## config.mk

```make
export PLATFORM = asap7
export DESIGN_NAME = keypad_scan_decode
export DESIGN_NICKNAME = d
export VERILOG_FILES = /design/src/rtl/keypad_scan_decode.sv
export SDC_FILE = /design/constraint.sdc
export NUM_CORES = 1
export LEC_CHECK = 0
export BUFFER_PORTS_ARGS = -buffer_cell BUFx3_ASAP7_75t_R
export CAP_MARGIN = 30
export CELL_PAD_IN_SITES_DETAIL_PLACEMENT = 1
export CELL_PAD_IN_SITES_GLOBAL_PLACEMENT = 1
export CORE_AREA = 1.2 1.2 11 11.2
export CORNER = BC
export CTS_BUF_LIST = BUFx8_ASAP7_75t_R
export DETAILED_ROUTE_END_ITERATION = 10
export DIE_AREA = 0 0 12.2 12.4
export GPL_TIMING_DRIVEN = 0
export PLACE_DENSITY_LB_ADDON = 0.2
export SLEW_MARGIN = 25
export SYNTH_ARGS = -nofsm -noshare
export SYNTH_HDL_FRONTEND = slang
export SYNTH_SLANG_ARGS = --single-unit
```

## constraint.sdc

```tcl
# times in ps, capacitances in fF
create_clock -name clk -period 270 [get_ports clk]
set_input_delay 27 -clock clk [delete_from_list [all_inputs] [get_ports clk]]
set_output_delay 27 -clock clk [all_outputs]
set_load 2 [all_outputs]
```

## src/rtl/keypad_scan_decode.sv

```systemverilog
// keypad_scan_decode
//   Drives a 4x4 keypad one row at a time and decodes debounced presses into
//   key codes.  Digit keys are collected into a three-digit BCD entry buffer:
//   '*' clears the buffer and '#' commits it to num_value.
//
// Ports
//   clk          system clock, rising edge
//   n_reset      asynchronous active-low reset
//   db_pulse     debounced press level; high for the hold window of a press
//   col_latched  column captured by the debouncer, active-high, bit0 = leftmost
//   row_out      row drive, one-hot active-low, bit0 = top row
//   key_valid    one-cycle strobe, key_code valid
//   key_code     decoded key (0-9, A-D, '*'=E, '#'=F), held until next key
//   digits       BCD entry buffer, digits[11:8] oldest
//   num_valid    one-cycle strobe when '#' commits the buffer
//   num_value    committed BCD value, held until next commit
//   err          one-cycle strobe on bad column pattern or buffer overflow
//
// state   | meaning
// SCAN    | divider runs, rows step; waiting for a press edge
// CAPTURE | decode the frozen row with the latched column
// EMIT    | key_valid / num_valid / err strobes are visible
// HOLD    | row frozen until db_pulse drops
module keypad_scan_decode #(
  parameter int unsigned SCAN_DIV = 27_000
) (
  input  logic        clk,
  input  logic        n_reset,
  input  logic        db_pulse,
  input  logic [3:0]  col_latched,
  output logic [3:0]  row_out,
  output logic        key_valid,
  output logic [3:0]  key_code,
  output logic [11:0] digits,
  output logic        num_valid,
  output logic [11:0] num_value,
  output logic        err
);

  localparam logic [19:0] DIV_LAST = 20'(SCAN_DIV - 1);

  localparam logic [3:0] CODE_STAR = 4'hE;
  localparam logic [3:0] CODE_HASH = 4'hF;

  typedef enum logic [1:0] {SCAN, CAPTURE, EMIT, HOLD} state_t;

  state_t      state, state_nxt;
  logic [19:0] div_cnt;
  logic [1:0]  row_idx;
  logic [1:0]  dig_count;
  logic        db_q;
  logic        db_rise;

  logic        col_onehot;
  logic [1:0]  col_idx;
  logic [3:0]  code_dec;

  assign db_rise = db_pulse & ~db_q;
  assign row_out = ~(4'b0001 << row_idx);

  always_comb begin
    col_onehot = 1'b1;
    col_idx    = 2'd0;
    case (col_latched)
      4'b0001: col_idx = 2'd0;
      4'b0010: col_idx = 2'd1;
      4'b0100: col_idx = 2'd2;
      4'b1000: col_idx = 2'd3;
      default: col_onehot = 1'b0;
    endcase
  end

  always_comb begin
    code_dec = 4'h0;
    case ({row_idx, col_idx})
      4'b00_00: code_dec = 4'h1;
      4'b00_01: code_dec = 4'h2;
      4'b00_10: code_dec = 4'h3;
      4'b00_11: code_dec = 4'hA;
      4'b01_00: code_dec = 4'h4;
      4'b01_01: code_dec = 4'h5;
      4'b01_10: code_dec = 4'h6;
      4'b01_11: code_dec = 4'hB;
      4'b10_00: code_dec = 4'h7;
      4'b10_01: code_dec = 4'h8;
      4'b10_10: code_dec = 4'h9;
      4'b10_11: code_dec = 4'hC;
      4'b11_00: code_dec = CODE_STAR;
      4'b11_01: code_dec = 4'h0;
      4'b11_10: code_dec = CODE_HASH;
      4'b11_11: code_dec = 4'hD;
      default:  code_dec = 4'h0;
    endcase
  end

  always_ff @(posedge clk or negedge n_reset) begin
    if (!n_reset) state <= SCAN;
    else          state <= state_nxt;
  end

  always_comb begin
    state_nxt = state;
    case (state)
      SCAN:    if (db_rise) state_nxt = CAPTURE;
      CAPTURE: state_nxt = col_onehot ? EMIT : HOLD;
      EMIT:    state_nxt = HOLD;
      HOLD:    if (!db_pulse) state_nxt = SCAN;
      default: state_nxt = SCAN;
    endcase
  end

  // Reset db_q high so a press level already present at reset release is
  // not mistaken for a new edge.
  always_ff @(posedge clk or negedge n_reset) begin
    if (!n_reset) db_q <= 1'b1;
    else          db_q <= db_pulse;
  end

  // The divider only runs in SCAN and not on the edge that starts a capture,
  // so the decoded row is the one that was being driven when the press came.
  always_ff @(posedge clk or negedge n_reset) begin
    if (!n_reset) begin
      div_cnt <= '0;
      row_idx <= 2'd0;
    end else if (state == SCAN && !db_rise) begin
      if (div_cnt == DIV_LAST) begin
        div_cnt <= '0;
        row_idx <= row_idx + 2'd1;
      end else begin
        div_cnt <= div_cnt + 20'd1;
      end
    end
  end

  // All key actions are registered on the CAPTURE edge, so strobes and the
  // updated buffer are visible during the following cycle.
  always_ff @(posedge clk or negedge n_reset) begin
    if (!n_reset) begin
      key_valid <= 1'b0;
      key_code  <= 4'h0;
      digits    <= 12'h000;
      dig_count <= 2'd0;
      num_valid <= 1'b0;
      num_value <= 12'h000;
      err       <= 1'b0;
    end else begin
      key_valid <= 1'b0;
      num_valid <= 1'b0;
      err       <= 1'b0;
      if (state == CAPTURE) begin
        if (col_onehot) begin
          key_valid <= 1'b1;
          key_code  <= code_dec;
          if (code_dec <= 4'h9) begin
            if (dig_count < 2'd3) begin
              digits    <= {digits[7:0], code_dec};
              dig_count <= dig_count + 2'd1;
            end else begin
              err <= 1'b1;
            end
          end else if (code_dec == CODE_STAR) begin
            digits    <= 12'h000;
            dig_count <= 2'd0;
          end else if (code_dec == CODE_HASH) begin
            num_value <= digits;
            num_valid <= 1'b1;
            digits    <= 12'h000;
            dig_count <= 2'd0;
          end
        end else begin
          err <= 1'b1;
        end
      end
    end
  end

endmodule

```

==> metrics list <==
- Largest net degree at the start of global routing: slightly below 60
- Area enclosed by the die boundary: 151 um^2
* Critical path fanouts, max: 9
- Transition time of the tightest slew-check pin: between 100 and 150 ps
* WHS Path Cells: 2
- Worst reg2reg path startpoint: div_cnt[3]$_DFFE_PN0P_
- Number of distinct standard cells referenced by the synthesized netlist: 37
- Buffer levels on the longest clock path: 2
* Post-route minimum period: 241 ps
* Sequential area share after synthesis: 0.482
- Worst-skew pair later-pin latency: 39 ps
- The average instance in the mapped netlist occupies between 0.1 and 0.15 um^2.
- Layout cell share with drive strength beyond 1: 0.343
* Minimum hold slack: 1.18 ps
* Crit Path Category: reg2reg
- Prior to clock tree synthesis, the placed netlist has a worst setup slack of 32.8 ps.
- Layout Nets: between 400 and 500
* Vias: 3200
- Measured in cells, the most critical reg-to-reg path has a length of 6.
- Starting utilization of the core area: 0.483
- For this block, the initial DRC count from the detailed router was 74.
* Final antenna diode count: 0
- At the end of routability-driven placement, the weighted congestion stood at 0.555.
- Router iterations before antenna repair: 3
- In this run the vertical extent of the chip is 12.4 um.
- Across every metal layer, demand over resource in global routing totals 0.0769.
* TritonCTS sink count: between 50 and 60
- Average wire per cell in the routed design: 1.83 um
- Largest vdd supply drop: 0.00494 V
- Total power divided by cell area: 19400 nW/um^2
- Element type at the critical path start: flip-flop
- Across the run, the number of max-cap violations was 0.
- Achievable clock frequency: 4150 MHz
* Antenna-violating nets left: 0
* Number of cells produced by synthesis: 310
* TritonCTS clock tree: done
- Maximum clock skew at final layout: 2.35 ps
- DR vias/cell: between 6 and 7
- Standard cell core area: 94.5 um^2
- Of the available clock period, the critical path in the final layout requires 0.892.
- After detailed placement, the design holds a cell count of 479.
- The worst register-to-register path ends at div_cnt[18]$_DFFE_PN0P_.
* Chip width: 12.2 um
* Unrepaired setup endpoints after global routing: false
* Non-Filler Instances: between 400 and 500
- After routing, the total negative slack on setup checks comes to 0 ps.
* # resized after CTS: 0
* Max-slew headroom: 0.560
- Total count of max-transition violations in the final report: 0
* Final worst-path setup slack: 29.2 ps
* Input/output buffers: 40
- The worst register-to-register path has a setup slack of between 20 and 30 ps.
* Leakage component of the power: 29.0 nW
* CTS Buf Count: 9
* Worst hold path endpoint: db_q$_DFF_PN1_
- Hold WC Path Type: in2reg
* Detailed Place HPWL: 649 um
- Critical path required time: 296 ps
- Post-synthesis register bit count: 58
- Number of synthesis warnings: 1
- Setup violations remaining at the end of the flow were counted as 0.
* Total wirelength of the detailed-routed design: between 900 and 1000 um
- Global-route wire length before repair: about 1500 um
* Register clock-pin slew on the reported worst setup and hold paths: 10 ps
- After global routing the overflow that remains totals 0.
* Final hold viol count: 0
- Std-Cell Rows: 36
- Synthesized cell area: 45.6 um^2
* Result of the run: complete, no violations
- The number of global-route vias before repair was 3099.
- The area growth from synthesis to layout is 22.6%.
- Startpoint of the tightest hold check path: db_pulse
- The worst setup path is captured at a flip-flop.
- Final standard cell utilization of the core: 0.592
* I/O pins: 42
* Critical path arrival: 267 ps
- Leaving out fill and tap cells, the most frequent cells in the layout are DFFASRHQNx1_ASAP7_75t_R (58), TIEHIx1_ASAP7_75t_R (58), INVx1_ASAP7_75t_R (49).
- The tree is rooted in a BUFx8_ASAP7_75t_R.
- The H-tree generated during clock tree synthesis spans 3 levels.
- For this run, design rule violations remaining after detail routing come to 0.
## how the worst max path moves through the flow
stage / from / to / cells past startpoint
floorplan: div_cnt[0]$_DFFE_PN0P_ / div_cnt[18]$_DFFE_PN0P_ / 6
global placement: div_cnt[3]$_DFFE_PN0P_ / div_cnt[18]$_DFFE_PN0P_ / 6
detailed placement: div_cnt[3]$_DFFE_PN0P_ / div_cnt[18]$_DFFE_PN0P_ / 6
CTS: div_cnt[3]$_DFFE_PN0P_ / div_cnt[18]$_DFFE_PN0P_ / 6
global route: div_cnt[3]$_DFFE_PN0P_ / div_cnt[19]$_DFFE_PN0P_ / 7
finish: div_cnt[3]$_DFFE_PN0P_ / div_cnt[18]$_DFFE_PN0P_ / 6
## power breakdown
| group | internal (mW) | total (mW) | leakage [nW] | switching (mW) |
|---|---|---|---|---|
| sequential | 0.358 | 0.424 | 6.32 | 0.0660 |
| clock | 0.188 | 0.311 | 1.80 | 0.123 |
| combinational | 0.179 | 0.353 | 20.8 | 0.174 |
| total | 0.725 | 1.09 | 29.0 | 0.362 |
## repair_timing
item | in CTS | in global routing
hold endpoints to repair | 1 | 0
hold buffers | 1 | 0
setup buffers | 0 | 0
## area by class of cell
class,count,area (um^2)
Multi-Input combinational cell,186,19.9
Tie cell,58,2.54
Clock inverter,4,0.233
Timing Repair Buffer,41,3.57
Sequential cell,58,22.0
Fill cell,707,38.5
Buffer,16,1.50
Clock buffer,11,1.92
Inverter,49,2.17
Tap cell,72,2.10
## Yosys cell counts, drive strengths merged
library cell	instances	area share
NOR3	1	0.0035
AOI211	1	0.0038
AND3	12	0.023
NAND3	1	0.0035
OR4	12	0.028
OA21	27	0.060
NAND2	12	0.024
AOI21	2	0.0051
OAI21	17	0.043
AND2	11	0.022
OR3	22	0.044
OR5	16	0.041
BUF	16	0.033
AO221	1	0.0032
XOR2	12	0.042
AND4	5	0.012
OR2	6	0.012
DFFASRHQN	58	0.48
OA22	1	0.0032
NOR2	8	0.017
AO21	14	0.027
XNOR2	5	0.018
TIEHI	1	0.00096
INV	49	0.048
## routing by layer
layer  routed length [um]  vias to the layer above  GRT usage
M7                      0                        -          0
M1                      -                     1209          -
M4                     55                       28     0.0199
M2                    358                     1816      0.174
M3                    465                      147      0.158
M5                     25                        0     0.0247
M6                      0                        0          0
## cells by family (layout without fill, tap and decap cells)
| logic type | after synthesis | count (layout) | synth area share |
|---|---|---|---|
| flops | 58 | 58 | 0.482 |
| simple gates | 106 | 106 | 0.230 |
| buf+inv | 65 | 121 | 0.0805 |
| other cells | 1 | 58 | 0.000959 |
| compound gates | 63 | 63 | 0.147 |
| xor+xnor | 17 | 17 | 0.0601 |
## through the flow
step / area, um^2 / power [mW]
2_1_floorplan: 48.1 / 0.665
3_3_place_gp: 53.7 / 0.778
3_5_place_dp: 53.7 / 0.784
4_1_cts: 55.9 / 1.09
5_1_grt: 55.9 / 1.13
6_report: 55.9 / 1.09
## flip-flops by register name (all words and copies together), names as in the netlist
name,count
num_value,12
key_valid,1
dig_count,2
key_code,4
err,1
num_valid,1
row_idx,2
state,2
div_cnt,20
db_q,1
digits,12
## worst max-delay path, cell delays in order, from the launching register on
cell,delay [ps]
DFFASRHQNx1_ASAP7_75t_R,52
OR4x1_ASAP7_75t_R,29
OR3x1_ASAP7_75t_R,23
BUFx6f_ASAP7_75t_R,17
OR4x2_ASAP7_75t_R,39
OR4x2_ASAP7_75t_R,39
XOR2x2_ASAP7_75t_R,27
Note: power is estimated with default switching activity, not from simulation.
